===== src/rtl/nr_pkg.sv =====
// Shared nanoRisk definitions for the multi-cycle multiply/divide sequencer.
package nr_pkg;

    localparam int unsigned NR_WORD = 8;

    localparam logic [1:0] NR_MD_MULU = 2'b00;
    localparam logic [1:0] NR_MD_DIVU = 2'b01;

    localparam logic [1:0] NR_MD_OK    = 2'b00;
    localparam logic [1:0] NR_MD_DZ    = 2'b01;
    localparam logic [1:0] NR_MD_BADOP = 2'b10;

    typedef enum logic [1:0] {
        StIdle,
        StRun,
        StDone
    } md_state_e;

endpackage


===== src/rtl/nr_muldiv_step.sv =====
// One combinational iteration of shift-add multiply or restoring divide on {hi,lo}.
module nr_muldiv_step
    import nr_pkg::*;
(
    input  logic [1:0]         op,
    input  logic [NR_WORD-1:0] hi,
    input  logic [NR_WORD-1:0] lo,
    input  logic [NR_WORD-1:0] b,
    output logic [NR_WORD-1:0] hi_nxt,
    output logic [NR_WORD-1:0] lo_nxt
);

    logic [NR_WORD:0]   sum9;
    logic [NR_WORD:0]   shifted;
    logic [NR_WORD+1:0] trial;

    always_comb begin
        sum9    = {1'b0, hi} + (lo[0] ? {1'b0, b} : '0);
        shifted = {hi, lo[NR_WORD-1]};
        // Extra top bit catches the borrow when the shifted remainder is smaller than b.
        trial   = {1'b0, shifted} - {2'b00, b};
        hi_nxt  = hi;
        lo_nxt  = lo;
        case (op)
            NR_MD_MULU: begin
                hi_nxt = sum9[NR_WORD:1];
                lo_nxt = {sum9[0], lo[NR_WORD-1:1]};
            end
            NR_MD_DIVU: begin
                if (!trial[NR_WORD+1]) begin
                    hi_nxt = trial[NR_WORD-1:0];
                    lo_nxt = {lo[NR_WORD-2:0], 1'b1};
                end else begin
                    hi_nxt = shifted[NR_WORD-1:0];
                    lo_nxt = {lo[NR_WORD-2:0], 1'b0};
                end
            end
            default: ;
        endcase
    end

endmodule


===== src/rtl/nr_muldiv_seq.sv =====
// Multi-cycle unsigned 8-bit multiply/divide sequencer: FSM, iteration counter and
// result registers around the combinational nr_muldiv_step datapath.
module nr_muldiv_seq
    import nr_pkg::*;
(
    input  logic               clk,
    input  logic               rst,
    input  logic               start,
    input  logic [1:0]         op,
    input  logic [NR_WORD-1:0] in0,
    input  logic [NR_WORD-1:0] in1,
    output logic               busy,
    output logic               done,
    output logic [NR_WORD-1:0] out_hi,
    output logic [NR_WORD-1:0] out_lo,
    output logic               zero,
    output logic [1:0]         err
);

    md_state_e          state_q, state_d;
    logic [1:0]         op_q, op_d;
    logic [NR_WORD-1:0] b_q, b_d;
    logic [NR_WORD-1:0] hi_q, hi_d;
    logic [NR_WORD-1:0] lo_q, lo_d;
    logic [2:0]         cnt_q, cnt_d;
    logic [NR_WORD-1:0] res_hi_q, res_hi_d;
    logic [NR_WORD-1:0] res_lo_q, res_lo_d;
    logic               zero_q, zero_d;
    logic [1:0]         err_q, err_d;
    logic [NR_WORD-1:0] step_hi, step_lo;

    nr_muldiv_step u_step (
        .op     (op_q),
        .hi     (hi_q),
        .lo     (lo_q),
        .b      (b_q),
        .hi_nxt (step_hi),
        .lo_nxt (step_lo)
    );

    always_comb begin
        state_d  = state_q;
        op_d     = op_q;
        b_d      = b_q;
        hi_d     = hi_q;
        lo_d     = lo_q;
        cnt_d    = cnt_q;
        res_hi_d = res_hi_q;
        res_lo_d = res_lo_q;
        zero_d   = zero_q;
        err_d    = err_q;
        case (state_q)
            StIdle, StDone: begin
                state_d = StIdle;
                if (start) begin
                    if (op[1]) begin
                        state_d  = StDone;
                        res_hi_d = '0;
                        res_lo_d = '0;
                        zero_d   = 1'b1;
                        err_d    = NR_MD_BADOP;
                    end else if (op == NR_MD_DIVU && in1 == '0) begin
                        // Divide-by-zero skips iteration; {dividend, all-ones} is never zero.
                        state_d  = StDone;
                        res_hi_d = in0;
                        res_lo_d = '1;
                        zero_d   = 1'b0;
                        err_d    = NR_MD_DZ;
                    end else begin
                        state_d = StRun;
                        op_d    = op;
                        b_d     = in1;
                        hi_d    = '0;
                        lo_d    = in0;
                        cnt_d   = '0;
                    end
                end
            end
            StRun: begin
                hi_d  = step_hi;
                lo_d  = step_lo;
                cnt_d = cnt_q + 3'd1;
                if (cnt_q == 3'd7) begin
                    state_d  = StDone;
                    res_hi_d = step_hi;
                    res_lo_d = step_lo;
                    zero_d   = ({step_hi, step_lo} == '0);
                    err_d    = NR_MD_OK;
                end
            end
            default: state_d = StIdle;
        endcase
    end

    always_ff @(posedge clk) begin
        if (rst) begin
            state_q  <= StIdle;
            op_q     <= NR_MD_MULU;
            b_q      <= '0;
            hi_q     <= '0;
            lo_q     <= '0;
            cnt_q    <= '0;
            res_hi_q <= '0;
            res_lo_q <= '0;
            zero_q   <= 1'b1;
            err_q    <= NR_MD_OK;
        end else begin
            state_q  <= state_d;
            op_q     <= op_d;
            b_q      <= b_d;
            hi_q     <= hi_d;
            lo_q     <= lo_d;
            cnt_q    <= cnt_d;
            res_hi_q <= res_hi_d;
            res_lo_q <= res_lo_d;
            zero_q   <= zero_d;
            err_q    <= err_d;
        end
    end

    assign busy   = (state_q == StRun);
    assign done   = (state_q == StDone);
    assign out_hi = res_hi_q;
    assign out_lo = res_lo_q;
    assign zero   = zero_q;
    assign err    = err_q;

endmodule


===== config.mk =====
export PLATFORM = ihp-sg13g2
export DESIGN_NAME = nr_muldiv_seq
export DESIGN_NICKNAME = d
export VERILOG_FILES = /design/src/rtl/nr_pkg.sv /design/src/rtl/nr_muldiv_step.sv /design/src/rtl/nr_muldiv_seq.sv
export SDC_FILE = /design/constraint.sdc
export NUM_CORES = 1
export LEC_CHECK = 0
export ABC_AREA = 1
export BUFFER_PORTS_ARGS = -buffer_cell sg13g2_buf_2
export CORE_MARGIN = 22
export CORE_UTILIZATION = 59
export DETAILED_ROUTE_END_ITERATION = 6
export PLACE_DENSITY = 0.82
export SYNTH_ARGS = -nofsm -noshare
export SYNTH_HDL_FRONTEND = slang
export SYNTH_SLANG_ARGS = --single-unit

===== constraint.sdc =====
create_clock -name clk -period 1.8 [get_ports clk]
set_input_delay 0.09 -clock clk [delete_from_list [all_inputs] [get_ports clk]]
set_output_delay 0.09 -clock clk [all_outputs]
set_load 0.01 [all_outputs]

* Word-level counts from Yosys, hierarchy flattened
Cells that the tools add are included.
Word-level totals: register bits after elaboration 49, output and inout bits 21
Operators by class: $add $sub $neg 3, equal/unequal tests 9, bitwise gates (word level) 2, muxes and demuxes 42, reductions and logical operators 10
Operator list (number):
- $mux 8 | 16
- $pmux 8 s2 | 6
- $logic_not 16->1 | 1
- $mux 2 | 8
- $reduce_and 4->1 | 3
- $sub 9x8->10 | 1
- $add 8x9->9 | 1
- $mux 3 | 3
- $logic_not 8->1 | 1
- $pmux 2 s2 | 2
- $ne 2x2->1 const B | 3
- $pmux 3 s2 | 1
- $mux 1 | 5
- $eq 2x1->1 const B | 2
- $logic_not 2->1 | 2
- $add 3x1->3 const B | 1
- $eq 3x3->1 const B | 1
- $ne 3x3->1 const B | 1
- $eq 2x2->1 const B | 1
- $ne 2x1->1 const B | 1
- $not 1->1 | 2
- $pmux 1 s2 | 1
- $reduce_bool 2->1 | 1
- $reduce_or 2->1 | 1
- $logic_and 1x1->1 | 1

* Longest topological paths before layout
Gate-level depths: netlist of run 1.
depth after elaboration 6, depth in mapped cells 21, gate-level depth less buffers 21

* Hierarchy
From an unflattened synthesis of run 1, not the netlist that was laid out.
Second synthesis, totals: cell total of the unflattened synthesis 494, area total of the unflattened synthesis 6386.1 µm²
Modules (own cells, without submodules):
- nr_muldiv_seq | cells each 310, area each 4760.7 µm², instances 1
- nr_muldiv_step | cells each 184, area each 1625.4 µm², instances 1

* Worst setup path after synthesis of run 1
Ideal clock, no wire load.
path type register to register, start register b_q[1], end register zero_q, in the netlist zero, period minus slack after synthesis 1502 ps, cell stages (with the launch flop) 20, arrival 1383 ps, slack 298 ps, setup time 119 ps, path through dfrbpq_1 > nand2_2 > a21oi_2 > nand2_2 > nand3_1 > nand2_2 > nand2_2 > nand2_2 > nand2_2 > nand3_1 > nand3_1 > nand3_1 > buf_4 > nor2_2 > nand2_2 > nand3_1 > nand2_1 > nor2_2 > nand3_1 > nand2_1
Between the ends: cells in the longest elaborated chain, start to end 6
RTL lines:
- start, declared | line nr_muldiv_seq.sv:22 | logic [NR_WORD-1:0] b_q, b_d;
- start signal, assigned | line nr_muldiv_seq.sv:99 | b_q <= '0;
- start signal, assigned | line nr_muldiv_seq.sv:110 | b_q <= b_d;
- $sub 9x8->10 or $mux 8 (tied branches) | line nr_muldiv_step.sv:21, nr_muldiv_step.sv:18
- $mux 1, or another cell as far along | line nr_muldiv_step.sv:30 | if (!trial[NR_WORD+1]) begin
- $pmux 8 s2 | line nr_muldiv_step.sv:24 | case (op)
- $logic_not 16->1 * | line nr_muldiv_seq.sv:87 | zero_d = ({step_hi, step_lo} == '0);
- $mux 1 * | line nr_muldiv_seq.sv:83 | if (cnt_q == 3'd7) begin
- $pmux 1 s2 * | line nr_muldiv_seq.sv:52 | case (state_q)
- end signal, assigned | line nr_muldiv_seq.sv:116 | zero_q <= zero_d;
- end, declared | line nr_muldiv_seq.sv:28 | logic zero_q, zero_d;
Mark *: on every way between the ends. The rest lies on a longest branch, timed or not. The select of a mux whose other input is x is not followed. A chain may end at the register's enable or synchronous reset.

* Final worst setup path of run 1
start register hi_q[1], end register zero_q, in the netlist zero
Between the ends: cells in the longest elaborated chain, start to end 6
RTL lines:
- start, declared | line nr_muldiv_seq.sv:23 | logic [NR_WORD-1:0] hi_q, hi_d;
- start signal, assigned | line nr_muldiv_seq.sv:111 | hi_q <= hi_d;
- $sub 9x8->10 | line nr_muldiv_step.sv:21 | trial = {1'b0, shifted} - {2'b00, b};
- $mux 1 or $mux 8 (tied branches) | line nr_muldiv_step.sv:30
- $pmux 8 s2 | line nr_muldiv_step.sv:24
- $logic_not 16->1 * | line nr_muldiv_seq.sv:87
- $mux 1 * | line nr_muldiv_seq.sv:83
- $pmux 1 s2 * | line nr_muldiv_seq.sv:52
Marked as above.

==> results.md, run 1 <==
- Most common cell after layout, fill and taps aside: a21oi_1
- Routed Antenna Nets: 0
- I/O pin cnt: 42
- Crit-path max FO: 5
- H-Tree Depth: 3
- Final GP Congestion: 0.5082
- DP HPWL: 10.03 mm
- DIE WIDTH: between 100 and 150 microns
- Final Max Slew Viols: 0
- Tcrit/Tclk final: 1.039
- Detailed-router iteration count before antenna repair: 4
- Mapped Area: 5538 sq um
- Peak supply drop: just under 9 mV
- RSZ-0062 raised after global routing: yes
- Seq/Total Area, Yosys: 0.4335
- Via density: 5.881
- Row cnt: 25
- Vias in the first global route: just over 3,000
- Final nets: roughly 580
- Worst EP arrival: 1990 ps
- ANT cells: 0
- 1st-iter DRT viols: 268
- Initial core utilization: 0.6074
- Worst-path clk slew: 50 ps
- WL final: 12.80 mm
- DR WL Metal3: 5.203 mm
- F_max: ~530 MHz
- Vias post-DR: 3,299
- Critical Path Sink Type: flop
- GRT Util Overall: 0.08475
- Worst-case reg-to-reg path depth: 21
- CTS Sinks: 49
- Die Ht: 140.9 microns
- Max-cap violations: 0
- Yosys warning count: 1
- TritonCTS buffer count: 9
- Relative slew slack: 0.9026
- Final worst setup slack: -70.88 ps
- Metal2 wire length: 6.745 mm
- Final setup violation count: 7
- Routed len/inst: roughly 23 microns
- Core region area: 9117 sq um
- CP Data Required Time: 1920 ps
- Total Power: 2428 uW
- Global-route wire length before repair: 18.90 mm
- Worst skew pair latency: ~230 ps
- Post-route setup TNS: -244.0 ps
- HP Class: in2reg
- Worst-path cell chain: inv_1 > nor2_1 > inv_1 > nand2_2 > nand3_1 > nand2_2 > nand2_2 > nand2_2 > nand2_2 > nand3_1 > nand3_1 > nand3_1 > buf_1 > nand2_1 > nand2_1 > nand2_1 > nor2_1 > nand2_1 > nor2_2 > nand3_1 > nand2_1
- Max incr delay on CP: 220 ps
- Die ar.: 19,850 sq um
- Worst hold path depth: 3
- Leak: around 0.18 uW
- Pwr Density: 355.4 nW/um^2
- GR Overflow Total: 0
- I/O Buffers: 41
- Area grow syn2layout: 23.39%
- Syn avg cell area: between 10 and 15 sq um
- Max-fanout violation count: 0
- WL Metal4: between 800 and 900 microns
- Fin crit period: approximately 1900 ps
- Drt drc: 0
- Share of cells above drive strength 1: 0.1783
- Status: finished, violations left
- Pin count of the biggest net entering global routing: 9
- Fin cells: 561
- Netlist cell types: 28
- Yosys reg bits: ~50
- CTS tree: built
- CP Launch Type: flop
- Placed Instances: 515
- WS Path Type: reg2reg
- Clk_skew: 6.804 ps
- Hold Vio Cnt, Final: 0
- Mapped Cells: 412
- # fillers: between 400 and 500
- Critical path's slowest cell: dfrbpq_2
- Worst Tran Pin Value: 244.1 ps
- Root Driver: buf_4
- Tapcells: 0
- Failing checks: negative setup slack
- Initial antenna violation count: 0
- Commonest non-fill, non-tap cells in the layout: a21oi_1 (71), buf_1 (59), nand2_1 (52), tiehi (49), o21ai_1 (47)
- Max Root-Sink Buffers: 2
## routing by layer
metal,global-route usage,share of wire
Metal2,0.2232,0.53
Metal3,0.1243,0.41
Metal4,0.004748,0.066
Metal5,0,0.00094
## flip-flops by register name, indices dropped and copies added, names as in the netlist, 2 cells and up
register and cells:
b_q 8, cnt_q 3, out_hi 8, err 2
hi_q 8, state_q 2, lo_q 8, out_lo 8
## power breakdown
part,total [uW],switching [uW],internal [uW]
registers,1580,31.3,1550
clock network,452,255,196
logic,399,239,160
## Yosys cell counts, drive strengths merged
cell | number | area share
xor2 | 3 | 0.0079
o21ai | 47 | 0.077
dfrbpq | 49 | 0.43
a221oi | 2 | 0.0052
a21oi | 76 | 0.13
buf | 19 | 0.029
a22oi | 2 | 0.0039
nand3 | 25 | 0.041
nor4 | 1 | 0.0020
nand2b | 7 | 0.011
nand4 | 1 | 0.0020
tiehi | 1 | 0.0013
nor2 | 33 | 0.046
a21o | 1 | 0.0023
nor2b | 21 | 0.034
xnor2 | 8 | 0.021
nor3 | 5 | 0.0082
inv | 35 | 0.037
nand2 | 74 | 0.11
or2 | 1 | 0.0016
nand3b | 1 | 0.0023
## kinds of logic after synthesis
logic type	Yosys count	share of synthesized area
xor gates and xnor gates	11	0.02883
other	1	0.001311
DFF	49	0.4335
buffers and inverters	54	0.06553
and+or+nand+nor	169	0.2569
AOI/OAI and AO/OA	128	0.2139
## through the flow
step | cell area, sq um | util | hold WS, ps | worst slack, ps
3_5_place_dp | 6352 | 0.6967 | 251.0 | -48.29
6_report | 6833 | 0.7495 | 36.79 | -70.88
2_1_floorplan | 5886 | - | 189.5 | 297.6
5_1_grt | 6833 | 0.7495 | 32.95 | -181.5
4_1_cts | 6552 | 0.7186 | 25.75 | 1.324
3_3_place_gp | 6352 | 0.6967 | 246.0 | 13.41
## worst max-delay path: cells and delay by family, from the launching register on
kind	cells	cell delay (ps)
DFF	1	220
and+or+nand+nor	18	1320
buffers and inverters	3	220
## worst paths after layout
kind,startpoint,to,slack [ps]
min reg2reg,err[1]$_SDFFE_PP0P_,err[1]$_SDFFE_PP0P_,310
min,in1[1],b_q[1]$_SDFFE_PP0P_,40
max,hi_q[1]$_SDFFE_PP0P_,zero$_SDFFE_PP1P_,-70
max reg2reg,hi_q[1]$_SDFFE_PP0P_,zero$_SDFFE_PP1P_,-70
## area by class of cell
class	instances	area [sq um]	share of cell area
tie	49	355.6	0.05204
clock inverter	7	38.10	0.005576
clock buffer	9	130.6	0.01912
multi-input combinational	308	2827	0.4137
sequential	49	2415	0.3534
timing repair buffer	104	863.7	0.1264
inverter	35	203.2	0.02974
## repair_timing
action                                 4_1_cts  5_1_grt
resized for setup                            4       20
pin swaps                                    0       11
setup buffers                                1       28
hold buffers                                 1        0
setup endpoints to repair                    9       15
endpoints found under the hold margin        1        0
(Power assumes the default switching activity.)
==> inputs of run 2 (changes only) <==
--- a/config.mk
+++ b/config.mk
@@ -9,6 +9,7 @@
 export BUFFER_PORTS_ARGS = -buffer_cell sg13g2_buf_2
 export CORE_MARGIN = 22
 export CORE_UTILIZATION = 59
+export CTS_CLUSTER_DIAMETER = 50
 export DETAILED_ROUTE_END_ITERATION = 6
 export PLACE_DENSITY = 0.82
 export SYNTH_ARGS = -nofsm -noshare
==> constraint.sdc (replaced) <==
create_clock -name clk -period 1.85 [get_ports clk]
set_input_delay 0.0925 -clock clk [delete_from_list [all_inputs] [get_ports clk]]
set_output_delay 0.0925 -clock clk [all_outputs]
set_load 0.01 [all_outputs]
==> results.md, run 2 (synthesized netlist as in run 1, its figures left out) <==
- Die Ht: around 140 microns
- Cts hold-fix bufs: 0
- GRT Util Overall: 0.08347
- Final nets: 562
- Share of cells above drive strength 1: 0.1758
- Worst-case reg-to-reg path depth: 18
- Final Max Slew Viols: 0
- Initial antenna violation count: 0
- Fin crit period: 1758 ps
- Worst hold path depth: 3
- Die ar.: between 15,000 and 20,000 sq um
- Pwr Density: 348.1 nW/um^2
- Crit-path max FO: 6
- Vias in the first global route: 3,046
- Initial core utilization: 0.6074
- Routed len/inst: 22.21 microns
- Max Root-Sink Buffers: 2
- Combinational cell fraction of total power: 0.153
- Seq pwr share: 0.660
- Routed Antenna Nets: 0
- Worst Hold Launch: in1[1]
- CP Launch Type: flop
- F_max: about 570 MHz
- Worst EP arrival: between 1500 and 2000 ps
- Worst-path clk slew: 50 ps
- Worst skew pair latency: 230 ps
- Worst Setup SP: hi_q[0]$_SDFFE_PP0P_
- Worst Tran Pin Value: 238.7 ps
- Via density: 5.736
- Relative slew slack: 0.9048
- Register area: 2415 sq um
- RSZ-0062 raised after global routing: yes
- Worst Hold Endpoint: b_q[1]$_SDFFE_PP0P_
- Tcrit/Tclk final: 0.9502
- HP Class: in2reg
- Metal2 wire length: 6.114 mm
- Reg2Reg Setup Slack: about 92 ps
- I/O Buffers: 41
- CP Data Required Time: 1960 ps
- Area grow syn2layout: 20.71%
- DP HPWL: 9.747 mm
- Reg-to-reg startpoint: hi_q[0]$_SDFFE_PP0P_
- Drt drc: 0
- Pin count of the biggest net entering global routing: 9
- Max-fanout violation count: 0
- Global-route wire length before repair: 18.53 mm
- DR WL Metal3: just over 5 mm
- Total Power: 2327 uW
- CTS Sinks: 49
- 1st-iter DRT viols: 241
- WL Metal4: 967 microns
- # fillers: roughly 480
- Detailed-router iteration count before antenna repair: 4
- Critical Path Sink Type: flop
- Clk_skew: approximately 6.2 ps
- Int Pwr: approximately 1800 uW
- Most common cell after layout, fill and taps aside: a21oi_1
- Leak: between 0.15 and 0.2 uW
- Status: finished, final reports clean
- Sw power: 490.5 uW
- ANT cells: 0
- Peak supply drop: ~3.7 mV
- Post-Layout Inst Area: 6684 sq um
- Hold Vio Cnt, Final: 0
- TritonCTS buffer count: 9
- GR Overflow Total: 0
- Post-route setup TNS: 0 ps
- Placed Instance Area: 6354 sq um
- Tapcells: 0
- Max-cap violations: 0
- Core region area: 9117 sq um
- DIE WIDTH: 140.9 microns
- I/O pin cnt: 42
- Row cnt: 25
- H-Tree Depth: 3
- Final setup violation count: 0
- Final GP Congestion: about 0.53
- WL final: 12.12 mm
- CTS tree: built
- Vias post-DR: 3,132
- Hold Slack: around 37 ps
- Switching share of total power: 0.2108
- Placement Setup Slack: -20.68 ps
- Reg-to-Reg End: hi_q[4]$_SDFFE_PP0P_
- Multi-input gate area: 2801 sq um
- WS Path Type: reg2reg
- Final worst setup slack: 92.21 ps
- Root Driver: buf_4
- Power share of the clock group: 0.187
- Commonest non-fill, non-tap cells in the layout: a21oi_1 (73), nand2_1 (56), tiehi (49), o21ai_1 (47), buf_2 (44)
## run 2: cell types whose count changed in the layout (fill, tap and decap cells not counted), moves of 2 or more
cell     change
buf_1       -16
nand2_1      +4
nand2_2      -4
a21oi_1      +2
a21oi_2      -2
buf_2        +2
## run 2: final cells by class
cell class,count,area share
clock buffers,9,0.01954
tie cells,49,0.05320
multi-input cells,308,0.4191
repair buffers,89,0.1107
flip-flops and latches,49,0.3613
clock inverters,7,0.005700
inverters,35,0.03040
## run 2: critical path: stages, from the launching register on
cell and delay, ps:
dfrbpq_2 220, inv_4 40, nand2_2 50, a21oi_2 90, nand2_2 70, nand3_1 60, nand2_2 80, nand2_2 40
nand2_2 60, nand2_2 40, nand3_1 110, nand3_1 70, nand3_1 100, buf_4 120, nor2_2 120, nand2_1 80
nor2b_2 100, nand2b_2 120, a21oi_2 70
## run 2: per-layer routing
metal   up-vias  GRT usage  part of all wire
Metal5        -          0                 0
Metal4        0   0.006410             0.080
Metal1     1625          -                 -
Metal3      139     0.1227              0.42
Metal2     1368     0.2177              0.50
## run 2: what timing repair did
action / CTS / global route
pin swaps: 0 / 6
setup buffers: 0 / 14
gates resized for setup: 1 / 19
endpoints found under the setup margin: 4 / 18
## run 2: stage by stage
| stage | utilization | instances |
|---|---|---|
| floorplan | - | 460 |
| global placement | 0.6969 | 516 |
| detailed placement | 0.6969 | 516 |
| CTS | 0.7156 | 532 |
| global route | 0.7331 | 546 |
| finish | 0.7331 | 546 |
## run 2: worst max path at each step
stage and to:
3_3_place_gp zero$_SDFFE_PP1P_, 3_5_place_dp zero$_SDFFE_PP1P_, 5_1_grt zero$_SDFFE_PP1P_, 6_report hi_q[4]$_SDFFE_PP0P_
2_1_floorplan zero$_SDFFE_PP1P_, 4_1_cts zero$_SDFFE_PP1P_
## run 2: power by group through the flow
| stage | clock (uW) | sequential, uW | combinational [uW] |
|---|---|---|---|
| after floorplan | 0 | 1550 | 217 |
| after global placement | 0 | 1550 | 326 |
| after detailed placement | 0 | 1550 | 332 |
| after CTS | 441 | 1530 | 335 |
| after global routing | 475 | 1540 | 398 |
| final | 434 | 1540 | 357 |
==> inputs of run 3 (changes only) <==
--- a/config.mk
+++ b/config.mk
@@ -7,11 +7,13 @@
 export LEC_CHECK = 0
 export ABC_AREA = 1
 export BUFFER_PORTS_ARGS = -buffer_cell sg13g2_buf_2
+export CELL_PAD_IN_SITES_DETAIL_PLACEMENT = 2
+export CELL_PAD_IN_SITES_GLOBAL_PLACEMENT = 2
 export CORE_MARGIN = 22
-export CORE_UTILIZATION = 59
+export CORE_UTILIZATION = 37
 export CTS_CLUSTER_DIAMETER = 50
 export DETAILED_ROUTE_END_ITERATION = 6
-export PLACE_DENSITY = 0.82
+export PLACE_DENSITY_LB_ADDON = 0.1
 export SYNTH_ARGS = -nofsm -noshare
 export SYNTH_HDL_FRONTEND = slang
 export SYNTH_SLANG_ARGS = --single-unit
==> results.md, run 3 (synthesized netlist as in run 1, its figures left out) <==
- Status: finished, violations left
- DP HPWL: 11.96 mm
- Tcrit/Tclk final: 1.022
- Worst Setup SP: hi_q[0]$_SDFFE_PP0P_
- ANT cells: 0
- Die Ht: 166.3 microns
- Core region area: 14,750 sq um
- Fin util: 0.4691
- Via density: 5.672
- Worst Tran Pin Value: 397.0 ps
- Max incr delay on CP: about 210 ps
- I/O Buffers: 41
- WL Metal4: 225 microns
- Crit path buf inv count: 2
- Placement Setup Slack: -36.60 ps
- Root Driver: buf_4
- Final worst setup slack: -40.75 ps
- Routed len/inst: approximately 28 microns
- CTS tree: built
- Pin count of the biggest net entering global routing: 9
- Worst-path cell chain: inv_4 > nand2_2 > a21oi_2 > nand2_2 > nand3_1 > nand2_2 > nand2_2 > nand2_2 > nand2_2 > nand3_1 > nand3_1 > nand3_1 > buf_8 > nor2_2 > nand2_2 > nand3_1 > nand2_1 > nor2_2 > nand3_1 > nand2_1
- Reg-to-Reg End: zero$_SDFFE_PP1P_
- Row cnt: 32
- DIE WIDTH: 166.3 microns
- Hold Slack: approximately 27 ps
- Share of cells above drive strength 1: 0.1993
- Final GP Congestion: 0.4966
- Max-cap violations: 0
- Routed Antenna Nets: 0
- Hold Vio Cnt, Final: 0
- Max Root-Sink Buffers: 2
- Worst hold path depth: 3
- WL final: 15.68 mm
- I/O pin cnt: 42
- WS Path Type: reg2reg
- Commonest non-fill, non-tap cells in the layout: a21oi_1 (68), buf_1 (62), nand2_1 (50), tiehi (49), o21ai_1 (47)
- Post-route setup TNS: -81.71 ps
- HP Class: in2reg
- Peak supply drop: 6.697 mV
- RSZ-0062 raised after global routing: yes
- Final Max Slew Viols: 0
- Worst-case reg-to-reg path depth: 20
- Crit-path max FO: 8
- Metal2 wire length: 9.070 mm
- Die ar.: 27,670 sq um
- CP Data Required Time: 1970 ps
- Fin crit period: approximately 1900 ps
- Reg2Reg Setup Slack: -40 ps
- Failing checks: negative setup slack
- Relative slew slack: 0.8417
- F_max: 528.9 MHz
- CTS Sinks: 49
- Initial core utilization: 0.3755
- Worst skew pair latency: 240 ps
- Top Layer Used: Metal4
- Final setup violation count: 3
- Worst Hold Launch: in1[1]
- Final nets: 583
- DR WL Metal3: 6.384 mm
- Pwr Density: 347.8 nW/um^2
- Drt drc: 0
- Post-Layout Inst Area: 6918 sq um
- Reg-to-reg startpoint: hi_q[0]$_SDFFE_PP0P_
- Leak: 0.4976 uW
- Most common cell after layout, fill and taps aside: a21oi_1
- 1st-iter DRT viols: 96
- Tapcells: 0
- Cell mode on critical path: nand2_2
- Detailed-router iteration count before antenna repair: 4
- Critical path's slowest cell: dfrbpq_2
- Worst EP arrival: 2010 ps
- Vias post-DR: roughly 3,200
- Placed Instance Area: 6372 sq um
- TritonCTS buffer count: 9
- GRT Util Overall: 0.07314
- Worst-path clk slew: 60 ps
- Critical Path Sink Type: flop
- GR Overflow Total: 0
- Initial antenna violation count: 0
- Max-fanout violation count: 0
- Global-route wire length before repair: about 23 mm
- Clk_skew: between 4 and 5 ps
- H-Tree Depth: 3
- Cell class contributing the biggest share of worst-path delay: simple AND/OR/NAND/NOR gates
- Vias in the first global route: 3,431
- Worst Hold Endpoint: b_q[1]$_SDFFE_PP0P_
- Area grow syn2layout: 24.93%
- CP Launch Type: flop
-- run 3: cell types whose count changed in the layout (fill, tap and decap cells not counted), sizes merged --
cell	before	now
buf	98	119
-- run 3: area by class of cell --
class / count / area (sq um)
Multi-Input combinational cell: 308 / 2870
Clock inverter: 7 / 38.10
Clock buffer: 9 / 130.6
Fill cell: 1044 / 7829
Sequential cell: 49 / 2415
Timing Repair Buffer: 110 / 905.4
Tie cell: 49 / 355.6
Inverter: 35 / 203.2
-- run 3: power by group --
group | total (uW) | internal (uW) | switching (uW)
clock | 466 | 191 | 274
combinational | 406 | 157 | 248
sequential | 1530 | 1500 | 31.0
-- run 3: routing by layer --
metal / GRT usage / vias up
Metal1: - / 1666
Metal2: 0.1944 / 1516
Metal3: 0.1085 / 34
Metal4: 0 / 0
Metal5: 0 / -
-- run 3: how the worst max path moves through the flow --
stage	endpoint	slack, ps	cells past startpoint
finish	zero$_SDFFE_PP1P_	-40	20
global route	zero$_SDFFE_PP1P_	-200	21
CTS	zero$_SDFFE_PP1P_	-10	22
detailed placement	zero$_SDFFE_PP1P_	-40	19
global placement	zero$_SDFFE_PP1P_	60	20
floorplan	zero$_SDFFE_PP1P_	350	19
-- run 3: worst min-delay path, stage by stage --
cell	delay [ps]
buf_2	60
inv_1	30
a21oi_1	50
-- run 3: metrics by stage --
stage / std cells / power, uW
final: 567 / 2406
after global routing: 567 / 2511
after CTS: 535 / 2377
after detailed placement: 517 / 1912
after global placement: 517 / 1899
after floorplan: 460 / 1768
-- run 3: what timing repair did --
item / 4_1_cts / 5_1_grt
setup buffers: 2 / 32
setup endpoints to repair: 10 / 17
hold buffers: 0 / 0
hold endpoints to repair: 0 / 0
pin swaps: 1 / 16
gates resized for setup: 7 / 28
